--- src/rtl/uart_pkg.sv ---
// Shared UART definitions: transmit FSM states, line levels and default timing.
// PARITY is always declared; it is only reachable when UART_TX_PARITY_EN is defined.
package uart_pkg;

  typedef enum logic [2:0] {
    IDLE   = 3'd0,
    START  = 3'd1,
    DATA   = 3'd2,
    PARITY = 3'd3,
    STOP   = 3'd4,
    DONE   = 3'd5
  } tx_state_t;

  localparam logic IDLE_LEVEL  = 1'b1;
  localparam logic START_LEVEL = 1'b0;
  localparam logic STOP_LEVEL  = 1'b1;

  localparam int DEFAULT_CLKS_PER_BIT = 10;
  localparam int DEFAULT_DATA_BITS    = 8;

  // Even parity over a zero-extended data word.
  function automatic logic even_parity(input logic [7:0] data);
    return ^data;
  endfunction

endpackage

--- src/rtl/tx_bit_timer.sv ---
// Bit-period timer for the UART transmitter: strobes on the last clock of each bit.
// It never wraps on its own; the owner clears it at every bit boundary.
module tx_bit_timer #(
  parameter int CLKS_PER_BIT = uart_pkg::DEFAULT_CLKS_PER_BIT
) (
  input  logic clk,
  input  logic n_rst,
  input  logic clear,
  input  logic enable,
  output logic bit_strobe
);

  localparam int TW = (CLKS_PER_BIT > 1) ? $clog2(CLKS_PER_BIT) : 1;
  localparam logic [TW-1:0] LAST = TW'(CLKS_PER_BIT - 1);

  logic [TW-1:0] count_q, count_d;

  always_comb begin
    if (clear) begin
      count_d = '0;
    end else if (enable) begin
      count_d = count_q + TW'(1);
    end else begin
      count_d = count_q;
    end
  end

  always_ff @(posedge clk or negedge n_rst) begin
    if (!n_rst) begin
      count_q <= '0;
    end else begin
      count_q <= count_d;
    end
  end

  assign bit_strobe = enable && (count_q == LAST);

endmodule

--- src/rtl/uart_tx_frame.sv ---
// UART frame transmitter: start bit, DATA_BITS data bits LSB first, stop bit.
// Define UART_TX_PARITY_EN to insert an even parity bit between data and stop.
module uart_tx_frame
  import uart_pkg::*;
#(
  parameter int CLKS_PER_BIT = DEFAULT_CLKS_PER_BIT,
  parameter int DATA_BITS    = DEFAULT_DATA_BITS
) (
  input  logic                 clk,
  input  logic                 n_rst,
  input  logic [DATA_BITS-1:0] tx_data,
  input  logic                 tx_start,
  output logic                 serial_out,
  output logic                 tx_busy,
  output logic                 tx_done
);

  localparam int CW = $clog2(DATA_BITS + 1);
  localparam logic [CW-1:0] LAST_BIT = CW'(DATA_BITS - 1);

  tx_state_t            state_q, state_d;
  logic [DATA_BITS-1:0] shift_q, shift_d;
  logic [CW-1:0]        bit_cnt_q, bit_cnt_d;
  logic                 serial_q, serial_d;
  logic                 busy_q, busy_d;
  logic                 done_q, done_d;
  logic                 accept, timer_en, timer_clear, bit_strobe;
`ifdef UART_TX_PARITY_EN
  logic                 parity_q, parity_d;
`endif

  assign accept      = tx_start && ((state_q == IDLE) || (state_q == DONE));
  assign timer_en    = (state_q != IDLE) && (state_q != DONE);
  assign timer_clear = !timer_en || bit_strobe;

  tx_bit_timer #(.CLKS_PER_BIT(CLKS_PER_BIT)) u_timer (
    .clk       (clk),
    .n_rst     (n_rst),
    .clear     (timer_clear),
    .enable    (timer_en),
    .bit_strobe(bit_strobe)
  );

  always_comb begin
    state_d   = state_q;
    shift_d   = shift_q;
    bit_cnt_d = bit_cnt_q;
`ifdef UART_TX_PARITY_EN
    parity_d  = parity_q;
`endif
    case (state_q)
      // DONE accepts a new request exactly like IDLE for gapless frames.
      IDLE, DONE: begin
        if (accept) begin
          state_d   = START;
          shift_d   = tx_data;
          bit_cnt_d = '0;
`ifdef UART_TX_PARITY_EN
          parity_d  = even_parity(8'(tx_data));
`endif
        end else begin
          state_d = IDLE;
        end
      end
      START: begin
        if (bit_strobe) begin
          state_d   = DATA;
          bit_cnt_d = '0;
        end else begin
          state_d = START;
        end
      end
      DATA: begin
        if (bit_strobe) begin
          shift_d   = shift_q >> 1;
          bit_cnt_d = bit_cnt_q + CW'(1);
          if (bit_cnt_q == LAST_BIT) begin
`ifdef UART_TX_PARITY_EN
            state_d = PARITY;
`else
            state_d = STOP;
`endif
          end else begin
            state_d = DATA;
          end
        end else begin
          state_d = DATA;
        end
      end
`ifdef UART_TX_PARITY_EN
      PARITY: begin
        if (bit_strobe) begin
          state_d = STOP;
        end else begin
          state_d = PARITY;
        end
      end
`endif
      STOP: begin
        if (bit_strobe) begin
          state_d = DONE;
        end else begin
          state_d = STOP;
        end
      end
      default: state_d = IDLE;
    endcase
  end

  // Outputs are a registered decode of the current state, so they trail it by one clock.
  always_comb begin
    serial_d = IDLE_LEVEL;
    busy_d   = 1'b0;
    done_d   = 1'b0;
    case (state_q)
      IDLE:  serial_d = IDLE_LEVEL;
      START: begin
        serial_d = START_LEVEL;
        busy_d   = 1'b1;
      end
      DATA: begin
        serial_d = shift_q[0];
        busy_d   = 1'b1;
      end
`ifdef UART_TX_PARITY_EN
      PARITY: begin
        serial_d = parity_q;
        busy_d   = 1'b1;
      end
`endif
      STOP: begin
        serial_d = STOP_LEVEL;
        busy_d   = 1'b1;
      end
      DONE: begin
        serial_d = STOP_LEVEL;
        done_d   = 1'b1;
      end
      default: serial_d = IDLE_LEVEL;
    endcase
  end

  always_ff @(posedge clk or negedge n_rst) begin
    if (!n_rst) begin
      state_q   <= IDLE;
      shift_q   <= '0;
      bit_cnt_q <= '0;
      serial_q  <= IDLE_LEVEL;
      busy_q    <= 1'b0;
      done_q    <= 1'b0;
    end else begin
      state_q   <= state_d;
      shift_q   <= shift_d;
      bit_cnt_q <= bit_cnt_d;
      serial_q  <= serial_d;
      busy_q    <= busy_d;
      done_q    <= done_d;
    end
  end

`ifdef UART_TX_PARITY_EN
  always_ff @(posedge clk or negedge n_rst) begin
    if (!n_rst) begin
      parity_q <= 1'b0;
    end else begin
      parity_q <= parity_d;
    end
  end
`endif

  assign serial_out = serial_q;
  assign tx_busy    = busy_q;
  assign tx_done    = done_q;

endmodule
--- config.mk ---
export PLATFORM = asap7
export DESIGN_NAME = uart_tx_frame
export DESIGN_NICKNAME = d
export VERILOG_FILES = /design/src/rtl/uart_pkg.sv /design/src/rtl/tx_bit_timer.sv /design/src/rtl/uart_tx_frame.sv
export SDC_FILE = /design/constraint.sdc
export NUM_CORES = 1
export LEC_CHECK = 0
export BUFFER_PORTS_ARGS = -buffer_cell BUFx2_ASAP7_75t_R
export CAP_MARGIN = 15
export CORE_ASPECT_RATIO = 2
export CORE_UTILIZATION = 52
export CORNER = TC
export DETAILED_ROUTE_END_ITERATION = 16
export PLACE_DENSITY = 0.74
export SETUP_SLACK_MARGIN = 15.0
export SLEW_MARGIN = 5
export SYNTH_ARGS = -nofsm -noshare
export SYNTH_HDL_FRONTEND = slang
export SYNTH_SLANG_ARGS = --single-unit
--- constraint.sdc ---
# times in ps, capacitances in fF
create_clock -name clk -period 230 [get_ports clk]
set_clock_uncertainty 10 [all_clocks]
set_input_delay 46 -clock clk [delete_from_list [all_inputs] [get_ports clk]]
set_output_delay 46 -clock clk [all_outputs]
set_load 5 [all_outputs]
After elaboration in Yosys (flattened, before gate mapping)
Index checks and enable logic that the tools add are counted.
Widths: inputs -> output; s select.
Operators by class
  eq/ne operators: 10
  reduce and logical (&&, ||, !) cells: 15
  mux-type cells: 18
  $add $sub $neg: 2
Operators by type and width (count)
  $mux 4: 5
  $mux 8: 2
  $pmux 8 s2: 1
  $pmux 3 s4: 1
  $pmux 4 s3: 1
  $add 4x1->4 const B: 2
  $eq 3x3->1 const B: 2
  $mux 3: 2
  $ne 2x2->1 const B: 3
  $reduce_bool 3->1: 2
  $eq 4x3->1 const B: 1
  $eq 4x4->1 const B: 1
  $mux 1: 4
  $reduce_and 4->1: 1
  $reduce_bool 2->1: 2
  $eq 3x1->1 const B: 1
  $eq 3x2->1 const B: 1
  $logic_and 1x1->1: 3
  $logic_not 3->1: 1
  $ne 3x3->1 const B: 1
  $reduce_and 3->1: 1
  $reduce_or 3->1: 1
  $logic_or 1x1->1: 2
  $mux 2: 1
  3 further kinds: 3
Word-level totals
  bits in registers: 22
  logic and storage cells: 52

Longest topological paths before layout
Gate-level depths: netlist of the first run.
  word-level depth: 5
  mapped depth: 6
  mapped depth without buffers: 5

Cells and area by module
Synthesis of the first run repeated with hierarchy kept, for this count alone.
Unflattened totals
  cells, all modules: 143
  area total of the unflattened synthesis: 19.100 µm²
By module, submodules not included
  uart_tx_frame: cells an instance 121, times used 1, area an instance 15.776 µm², seq. area each 6.823 µm²
  tx_bit_timer: cells an instance 22, times used 1, area an instance 3.324 µm², seq. area each 1.516 µm²

Worst setup path after synthesis of the first run
OpenSTA, ideal clock, no wires.
  kind: register to register
  start point: register state_q[0]
  end point: register shift_q[0]
  stages on the path, launching flop included: 5
  data arrival time: 225.9 ps
  required time: 192.9 ps
  period minus slack after synthesis: 263.0 ps
  path slack: -33.0 ps
  path through: DFFASRHQNx1 > XNOR2x1 > AO32x2 > OA211x2 > AOI21x1
Between the ends
  longest elaborated chain between the ends: 5
Ends and longest elaborated chain
  start, declared: RTL line uart_tx_frame.sv:21  | tx_state_t state_q, state_d;
  start signal, assigned: RTL line uart_tx_frame.sv:152  | state_q <= state_d;
  $ne 3x3->1, or another cell as far along: RTL line uart_tx_frame.sv:33  | assign timer_en = (state_q != IDLE) && (state_q != DONE);
  $logic_and 1x1->1 or $logic_or 1x1->1 (tied branches): RTL line uart_tx_frame.sv:33, uart_tx_frame.sv:32
  $logic_and 1x1->1 (on tied branches): RTL line tx_bit_timer.sv:36, uart_tx_frame.sv:32
  $ne 2x2->1 (no line)
  $reduce_and 3->1 (no line)
  end signal, assigned: RTL line uart_tx_frame.sv:153  | shift_q <= shift_d;
  end, declared: RTL line uart_tx_frame.sv:22  | logic [DATA_BITS-1:0] shift_q, shift_d;
Parallel ways exist; a longest one is shown, timed or not.
A chain may end at the register's enable or synchronous reset.

Worst setup path after layout of the first run
  start point: register state_q[0]
  end point: register shift_q[2]
Same word-level chain as after synthesis.

==> results of run 1 <==
[layer usage]
metal  GRT usage (%)  routed length [um]
M2              10.9                 100
M3              18.1                 214
M4              1.79                  21
M5              2.15                   7
M6                 0                   0
M7                 0                   0
[logic make-up after synthesis]
kind of cell / count (synthesis) / synth area share, %
other: 1 / 0.254
buffers and inverters: 19 / 6.28
DFF: 22 / 48.5
and+or+nand+nor: 37 / 19.6
AOI/OAI and AO/OA: 32 / 21.8
adders and majority gates: 2 / 1.61
xor gates and xnor gates: 2 / 1.95
[area by class of cell]
class	count	area share, %
clock buffer	4	1.64
multi-input combinational	73	32.7
tie	22	4.00
tap	58	7.04
timing repair buffer	42	16.3
inverter	17	3.64
sequential	22	34.7
[registers in the layout (all words and copies together), names as in the netlist]
register and flops:
state_q 3, serial_out 1, u_timer.count_q 4, bit_cnt_q 4, shift_q 8, tx_busy 1, tx_done 1
[report_power, final]
part / switching [W] / internal (W)
registers: 0.0000251 / 0.000154
logic: 0.000106 / 0.000130
clock network: 0.0000332 / 0.0000281
[final timing paths]
| kind | start | cells after the start | slack (ps) | to |
|---|---|---|---|---|
| worst max-delay path | state_q[0]$_DFF_PN0_ | 5 | -24 | shift_q[2]$_DFFE_PN0P_ |
| worst min register to register | shift_q[1]$_DFFE_PN0P_ | 1 | 46 | shift_q[1]$_DFFE_PN0P_ |
| worst max register to register | state_q[0]$_DFF_PN0_ | 5 | -24 | shift_q[2]$_DFFE_PN0P_ |
| min in group clk | tx_data[7] | 3 | 16 | shift_q[7]$_DFFE_PN0P_ |
| max in group asynchronous | n_rst | 2 | 151 | serial_out$_DFF_PN1_ |
| worst min-delay path | n_rst | 2 | 8 | tx_busy$_DFF_PN0_ |
[synthesized netlist by cell type (all sizes together)]
| cell | count |
|---|---|
| AND3 | 11 |
| OA211 | 8 |
| AND2 | 6 |
| AND4 | 3 |
| OA21 | 1 |
| OR4 | 1 |
| OR2 | 2 |
| OAI21 | 1 |
| XNOR2 | 1 |
| AO221 | 3 |
| AOI211 | 2 |
| INV | 17 |
| TIEHI | 1 |
| XOR2 | 1 |
| AO22 | 1 |
| NOR2 | 2 |
| DFFASRHQN | 22 |
| NAND2 | 8 |
| MAJ | 2 |
| AO21 | 8 |
| OR3 | 4 |
| AOI21 | 7 |
| BUF | 2 |
| AO32 | 1 |
[what timing repair did]
| action | CTS | global route |
|---|---|---|
| pin swaps | 10 | 9 |
| gates cloned | 0 | 0 |
| hold buffers | 1 | 0 |
| endpoints found under the setup margin | 17 | 18 |
| gates resized for setup | 4 | 5 |
| setup buffers | 6 | 6 |
| hold endpoints to repair | 21 | 0 |
[stage by stage]
stage                     TNS (ps)  worst slack [ps]
after floorplan               -260             -30.6
after global placement        -133             -16.4
after detailed placement      -159             -19.2
after CTS                     -181             -22.2
after global routing          -276             -29.3
final                         -229             -24.0
==> impl_metrics.csv, run 1 <==
group,metric,value,unit
status,status,"complete, but fails checks",
status,violations,"negative setup slack",
finish,syn_to_final_growth,39.8,%
worst_setup_path,crit_fanout,8,
pwr,pwr_density_cell,19800,nW/um^2
finish,post_route_cells_drive_above_1_share,43.9,%
finish,layout_common_cells,"22 x DFFASRHQNx1, 22 x TIEHIx1, 20 x BUFx3",
route,drt-total-wl,343,um
finish,register_area,8.34,um^2
worst_setup_path,critical_path_class,"reg -> reg",
flow_run,drv_cap,0,
global_route,grt_max_degree,23,
route,wire_per_inst,1.44,um
finish,fin_area,24.0,um^2
clock_tree,root_buffer,"BUFx2",
route,ant_nets,0,
timing,setup_slack,-24.0,ps
pwr,leakage,20.2,nW
timing,hold_viol_final,0,
yosys,ys_seq_area_share,48.5,%
clock_tree,cts_buffer_depth,2,
timing,finalSetupViolCount,14,
global_route,overflow,0,
floorplanning,num_io_pins,14,
clock_tree,cts_buffers,3,
finish,utilization,76.8,%
placed_design,gp_congestion,0.520,
finish,antennaDiodeCount,0,
timing,slew_headroom,70.0,%
finish,finalNonFillerCells,238,
worst_setup_path,cp_cell_sequence,"BUFx6f -> AND3x2 -> AO32x2 -> OA211x2 -> AOI21x1",
finish,nFillCells,151,
floorplanning,core_area,31.3,um^2
yosys,synth_top_cell_by_area,"DFFASRHQNx1",
route,vias,1319,
yosys,yosysWarnings,1,
yosys,yosys-top-cells-area,"DFFASRHQNx1 49%, OA211x2 5.4%, AND3x1 5.1%",
route,first_pass_iters,2,
worst_setup_path,crit_buf_inv,1,
floorplanning,dieArea,61.4,um^2
worst_setup_path,crit_slowest_cell,"DFFASRHQNx1",
global_route,grt_pass1_wl,528,um
hold_path,worstHoldPathType,"in -> async",
placed_design,dp_hpwl,257,um
timing,tightest_slew,96.0,ps
clock_tree,clkTransAtPathRegs,38,ps
global_route,grt.total_usage,6.97,%
timing,min_period,254,ps
global_route,grt_pass1_vias,1280,
yosys,yosys.area.top_type_share,48.5,%
yosys,synth_seq_cells,22,
worst_setup_path,crit_required,248,ps
placed_design,place_inst,224,
yosys,avgSynthCellArea,0.149,um^2
route,drt_iter0_drc,23,
floorplanning,row_count,29,
finish,layout.nets,192,
timing,fmax,3.94,GHz
worst_setup_path,worstSetupEndpointType,"flop",
worst_setup_path,crit_family,"compound AO/OA/AOI/OAI gates",
clock_tree,clock_latency,48,ps
timing,timing.hold.ws,8.34,ps
timing,slew_viol_final,0,
yosys,syn_area,17.2,um^2
clock_tree,h-tree-depth,1,
clock_tree,clock-sinks,22,
worst_setup_path,critPathLaunchType,"flop",
pwr,power,0.000475,W
route,vias_per_cell,5.54,
floorplanning,initial_core_util,54.9,%
timing,rsz0062_at_grt,"yes",
yosys,synthCells,115,
timing,min_period_over_period,110,%
pwr,peakVddDrop,0.00701,V
clock_tree,cts_tree,"built",
placed_design,io_buffers,13,
worst_setup_path,worstPathArrival,272,ps
floorplanning,die_h,10.1,um
finish,multi_input_area,7.86,um^2
worst_setup_path,crit_path_max_incr_delay,70,ps
yosys,yosysUniqueCellTypes,33,
placed_design,placed_area,22.3,um^2
floorplanning,die_w,6.07,um
route,drc,0,
No activity file was read; power rests on OpenSTA's default activity.
==> run 2: changes to the inputs <==
--- a/config.mk
+++ b/config.mk
@@ -5,13 +5,13 @@
 export SDC_FILE = /design/constraint.sdc
 export NUM_CORES = 1
 export LEC_CHECK = 0
-export BUFFER_PORTS_ARGS = -buffer_cell BUFx2_ASAP7_75t_R
+export BUFFER_PORTS_ARGS = -buffer_cell BUFx4_ASAP7_75t_R
 export CAP_MARGIN = 15
 export CORE_ASPECT_RATIO = 2
-export CORE_UTILIZATION = 52
+export CORE_UTILIZATION = 24
 export CORNER = TC
 export DETAILED_ROUTE_END_ITERATION = 16
-export PLACE_DENSITY = 0.74
+export PLACE_DENSITY = 0.41
 export SETUP_SLACK_MARGIN = 15.0
 export SLEW_MARGIN = 5
 export SYNTH_ARGS = -nofsm -noshare
==> impl_metrics.csv, run 2 (synthesis results as in run 1) <==
group,metric,value,unit
worst_setup_path,r2r_cells,5,
worst_setup_path,reg2reg_slack,-17,ps
worst_setup_path,crit_fanout,7,
timing,setup_slack,-16.9,ps
global_route,overflow,0,
worst_setup_path,cp-startpoint,"state_q[0]$_DFF_PN0_",
timing,min_period_over_period,107,%
finish,largestRegisters,"shift_q x8, bit_cnt_q x4, u_timer.count_q x4",
global_route,grt_max_degree,23,
clock_tree,cts_tree,"built",
finish,layout.nets,185,
pwr,leakage,19.0,nW
worst_setup_path,worstSetupEndpointType,"flop",
floorplanning,die_w,7.98,um
worst_setup_path,cp_cell_sequence,"AND3x2 -> BUFx6f -> OR2x4 -> OA211x2 -> AO21x2",
route,drt-total-wl,341,um
status,status,"complete, but fails checks",
floorplanning,dieArea,112,um^2
placed_design,place_ws,-22.8,ps
placed_design,gp_congestion,0.497,
worst_setup_path,crit_required,272,ps
flow_run,drv_cap,0,
global_route,grt_pass1_vias,1205,
worst_setup_path,crit_path_max_incr_delay,85,ps
timing,hold_viol_final,0,
timing,finalSetupViolCount,12,
pwr,peakVddDrop,0.00253,V
pwr,pwr_density_cell,19100,nW/um^2
timing,slew_viol_final,0,
route,drt_iter0_drc,13,
floorplanning,core_area,70.6,um^2
timing,min_period,247,ps
clock_tree,cts_buffer_depth,2,
hold_path,worstHoldPathType,"in -> async",
finish,antennaDiodeCount,0,
global_route,grt.total_usage,3.85,%
clock_tree,h-tree-depth,1,
timing,rsz0062_at_grt,"yes",
worst_setup_path,critical_path_class,"reg -> reg",
clock_tree,clock-sinks,22,
finish,finalNonFillerCells,261,
worst_setup_path,crit_slowest_cell,"DFFASRHQNx1",
route,drc,0,
global_route,grt_pass1_wl,545,um
placed_design,io_buffers,13,
floorplanning,initial_core_util,24.4,%
route,wire_per_inst,1.31,um
clock_tree,root_buffer,"BUFx4",
worst_setup_path,crit_end,"shift_q[4]$_DFFE_PN0P_",
worst_setup_path,worstPathArrival,289,ps
route,vias_per_cell,4.76,
worst_setup_path,crit_family,"flip-flops",
finish,syn_to_final_growth,42.1,%
status,violations,"negative setup slack",
finish,largest_reg_flops,8,
route,vias,1243,
timing,slew_headroom,76.1,%
worst_setup_path,rr_startpoint,"state_q[0]$_DFF_PN0_",
clock_tree,cts_buffers,3,
clock_tree,clkTransAtPathRegs,25,ps
clock_tree,clock_latency,53,ps
worst_setup_path,cp_num_cells,5,
placed_design,dp_hpwl,249,um
floorplanning,row_count,44,
route,ant_nets,0,
finish,top_register,"shift_q",
placed_design,place_inst,252,
timing,tightest_slew,76.5,ps
finish,post_route_cells_drive_above_1_share,41.6,%
floorplanning,die_h,14.0,um
worst_setup_path,r2r_end,"shift_q[4]$_DFFE_PN0P_",
worst_setup_path,crit_buf_inv,1,
finish,layout_common_cells,"22 x DFFASRHQNx1, 22 x TIEHIx1, 19 x BUFx3",
floorplanning,num_io_pins,14,
worst_setup_path,critPathLaunchType,"flop",
route,first_pass_iters,3,
timing,fmax,4.05,GHz
## run 2: cell count changes in the layout (fill, tap and decap cells not counted), sizes merged
cell | before | now
BUF | 46 | 39
## run 2: worst min-delay path by stage
stage / start / endpoint
5_1_grt: n_rst / shift_q[1]$_DFFE_PN0P_
2_1_floorplan: n_rst / serial_out$_DFF_PN1_
3_5_place_dp: shift_q[3]$_DFFE_PN0P_ / shift_q[3]$_DFFE_PN0P_
3_3_place_gp: shift_q[3]$_DFFE_PN0P_ / shift_q[3]$_DFFE_PN0P_
6_report: n_rst / shift_q[0]$_DFFE_PN0P_
4_1_cts: n_rst / shift_q[0]$_DFFE_PN0P_
## run 2: cell type report
class                      count  area [um^2]
clock buffer                   4        0.481
fill                         348         46.1
inverter                      17        0.860
multi-input combinational     73         7.86
sequential                    22         8.34
tap                           88         2.57
tie                           22        0.962
timing repair buffer          35         3.35
## run 2: layer usage
| metal | GRT usage (%) | routed length [um] |
|---|---|---|
| M6 | 0 | 0 |
| M7 | 0 | 0 |
| M2 | 7.77 | 129 |
| M3 | 8.50 | 186 |
| M4 | 0.836 | 13 |
| M5 | 1.44 | 10 |
## run 2: per-stage QoR
stage | util, % | area, um^2 | setup TNS [ps] | hold WS (ps) | total power, W
after floorplan | - | 18.1 | -260 | 9.33 | 0.000323
after global placement | 33.1 | 23.3 | -214 | 47.2 | 0.000381
after detailed placement | 33.1 | 23.3 | -241 | 47.5 | 0.000381
after CTS | 34.6 | 24.4 | -176 | 1.75 | 0.000468
after global routing | 34.6 | 24.4 | -261 | 1.94 | 0.000483
final | 34.6 | 24.4 | -169 | 1.23 | 0.000465
## run 2: where the power goes
part	switching, W	internal [W]
sequential	0.0000271	0.000154
clock	0.0000357	0.0000382
combinational	0.0000947	0.000115
total	0.000157	0.000308
## run 2: timing repair
| action | CTS | global route |
|---|---|---|
| hold endpoints to repair | 22 | 0 |
| gates resized for setup | 4 | 1 |
| setup buffers | 5 | 1 |
| hold buffers | 1 | 0 |
| pin swaps | 12 | 6 |
| endpoints found under the setup margin | 18 | 18 |
==> run 3: changes to the inputs <==
--- a/config.mk
+++ b/config.mk
@@ -11,7 +11,8 @@
 export CORE_UTILIZATION = 24
 export CORNER = TC
 export DETAILED_ROUTE_END_ITERATION = 16
-export PLACE_DENSITY = 0.41
+export PLACE_DENSITY = 0.39
+export RECOVER_POWER = 25
 export SETUP_SLACK_MARGIN = 15.0
 export SLEW_MARGIN = 5
 export SYNTH_ARGS = -nofsm -noshare
==> constraint.sdc (replaced) <==
# times in ps, capacitances in fF
create_clock -name clk -period 310 [get_ports clk]
set_clock_uncertainty 10 [all_clocks]
set_input_delay 62 -clock clk [delete_from_list [all_inputs] [get_ports clk]]
set_output_delay 62 -clock clk [all_outputs]
set_load 5 [all_outputs]
==> impl_metrics.csv, run 3 (synthesis results as in run 1) <==
group,metric,value,unit
placed_design,dp_hpwl,231,um
clock_tree,h-tree-depth,1,
status,status,"finished, final reports clean",
floorplanning,die_w,7.98,um
finish,utilization,31.7,%
worst_setup_path,worstSetupEndpointType,"flop",
pwr,pwr_density_cell,14100,nW/um^2
finish,largest_reg_flops,8,
finish,layout_common_cells,"22 x DFFASRHQNx1, 22 x TIEHIx1, 15 x BUFx4",
clock_tree,root_buffer,"BUFx4",
finish,post_route_cells_drive_above_1_share,32.0,%
worst_setup_path,critPathLaunchType,"flop",
timing,fmax,3.61,GHz
floorplanning,row_count,44,
worst_setup_path,r2r_cells,4,
global_route,grt_pass1_wl,520,um
timing,min_period,277,ps
route,vias_per_cell,4.86,
timing,rsz0062_at_grt,"no",
finish,top_register,"shift_q",
pwr,peakVddDrop,0.00196,V
route,drc,0,
hold_path,worstHoldPathType,"in -> async",
timing,setup-tns-final,0,ps
timing,slew_viol_final,0,
clock_tree,clock-sinks,22,
finish,antennaDiodeCount,0,
worst_setup_path,rr_startpoint,"state_q[0]$_DFF_PN0_",
clock_tree,clkTransAtPathRegs,25,ps
timing,finalSetupViolCount,0,
floorplanning,core_area,70.6,um^2
floorplanning,initial_core_util,24.4,%
worst_setup_path,reg2reg_slack,33,ps
global_route,grt.total_usage,3.73,%
worst_setup_path,crit_fanout,9,
floorplanning,dieArea,112,um^2
global_route,overflow,0,
global_route,grt_max_degree,23,
placed_design,gp_congestion,0.482,
route,drt_iter0_drc,17,
clock_tree,cts_buffers,3,
pwr,leakage,15.0,nW
clock_tree,cts_buffer_depth,2,
route,vias,1172,
timing,tightest_slew,99.1,ps
finish,syn_to_final_growth,30.3,%
clock_tree,clock_latency,53,ps
floorplanning,num_io_pins,14,
timing,hold_viol_final,0,
clock_tree,cts_tree,"built",
route,first_pass_iters,2,
route,wire_per_inst,1.31,um
worst_setup_path,critical_path_class,"reg -> reg",
flow_run,drv_cap,0,
timing,min_period_over_period,89.3,%
timing,slew_headroom,69.0,%
floorplanning,die_h,14.0,um
finish,layout.nets,165,
placed_design,place_inst,237,
placed_design,io_buffers,13,
finish,largestRegisters,"shift_q x8, bit_cnt_q x4, u_timer.count_q x4",
finish,finalNonFillerCells,241,
route,ant_nets,0,
pwr,power,0.000315,W
worst_setup_path,worstPathArrival,304,ps
route,drt-total-wl,316,um
clock_tree,post_cts_resized,0,
worst_setup_path,crit_required,338,ps
clock_tree,post_cts.repair.setup_buffers,0,
worst_setup_path,r2r_end,"shift_q[4]$_DFFE_PN0P_",
global_route,grt_pass1_vias,1137,
clock_tree,postCtsHoldBufs,0,
## run 3: cell count changes in the layout (fill, tap and decap cells not counted), sizes merged
cell,change
BUF,-20
## run 3: worst max-delay path, stage by stage (launching register included)
cell	delay [ps]
DFFASRHQNx1	94
AND3x2	46
AND2x2	32
AOI21x1	42
AO21x2	35
## run 3: worst max path at each step
stage / startpoint / slack, ps / cells past startpoint / endpoint
3_3_place_gp: state_q[0]$_DFF_PN0_ / 30 / 4 / shift_q[6]$_DFFE_PN0P_
3_5_place_dp: state_q[0]$_DFF_PN0_ / 30 / 4 / shift_q[3]$_DFFE_PN0P_
5_1_grt: state_q[0]$_DFF_PN0_ / 23 / 4 / shift_q[4]$_DFFE_PN0P_
4_1_cts: state_q[0]$_DFF_PN0_ / 31 / 4 / shift_q[4]$_DFFE_PN0P_
2_1_floorplan: state_q[0]$_DFF_PN0_ / 47 / 4 / shift_q[0]$_DFFE_PN0P_
6_report: state_q[0]$_DFF_PN0_ / 33 / 4 / shift_q[4]$_DFFE_PN0P_
## run 3: cell type report
cell class                 count  area (um^2)
fill                         361         48.2
sequential                    22         8.34
multi-input combinational     73         7.73
tap                           88         2.57
timing repair buffer          15         1.47
tie                           22        0.962
inverter                      17        0.846
clock buffer                   4        0.481
## run 3: stage by stage
| stage | setup slack, ps | hold slack, ps | area (um^2) |
|---|---|---|---|
| after global placement | 29.6 | 47.2 | 21.9 |
| after CTS | 31.0 | 2.38 | 22.4 |
| after detailed placement | 30.0 | 47.6 | 21.9 |
| final | 33.1 | 9.31 | 22.4 |
| after global routing | 23.4 | 10.5 | 22.4 |
| after floorplan | 47.0 | 25.3 | 18.1 |
## run 3: routing by layer
metal	wire [um]	global-route usage (%)
M3	156	7.50
M7	0	0
M6	0	0
M2	133	7.84
M4	15	1.16
M5	11	1.67
## run 3: power breakdown
part	leakage (nW)	internal [W]	switching (W)
Sequential	3.69	0.000111	0.0000240
Combinational	10.7	0.0000656	0.0000596
Clock	0.597	0.0000284	0.0000266
Total	15.0	0.000205	0.000110
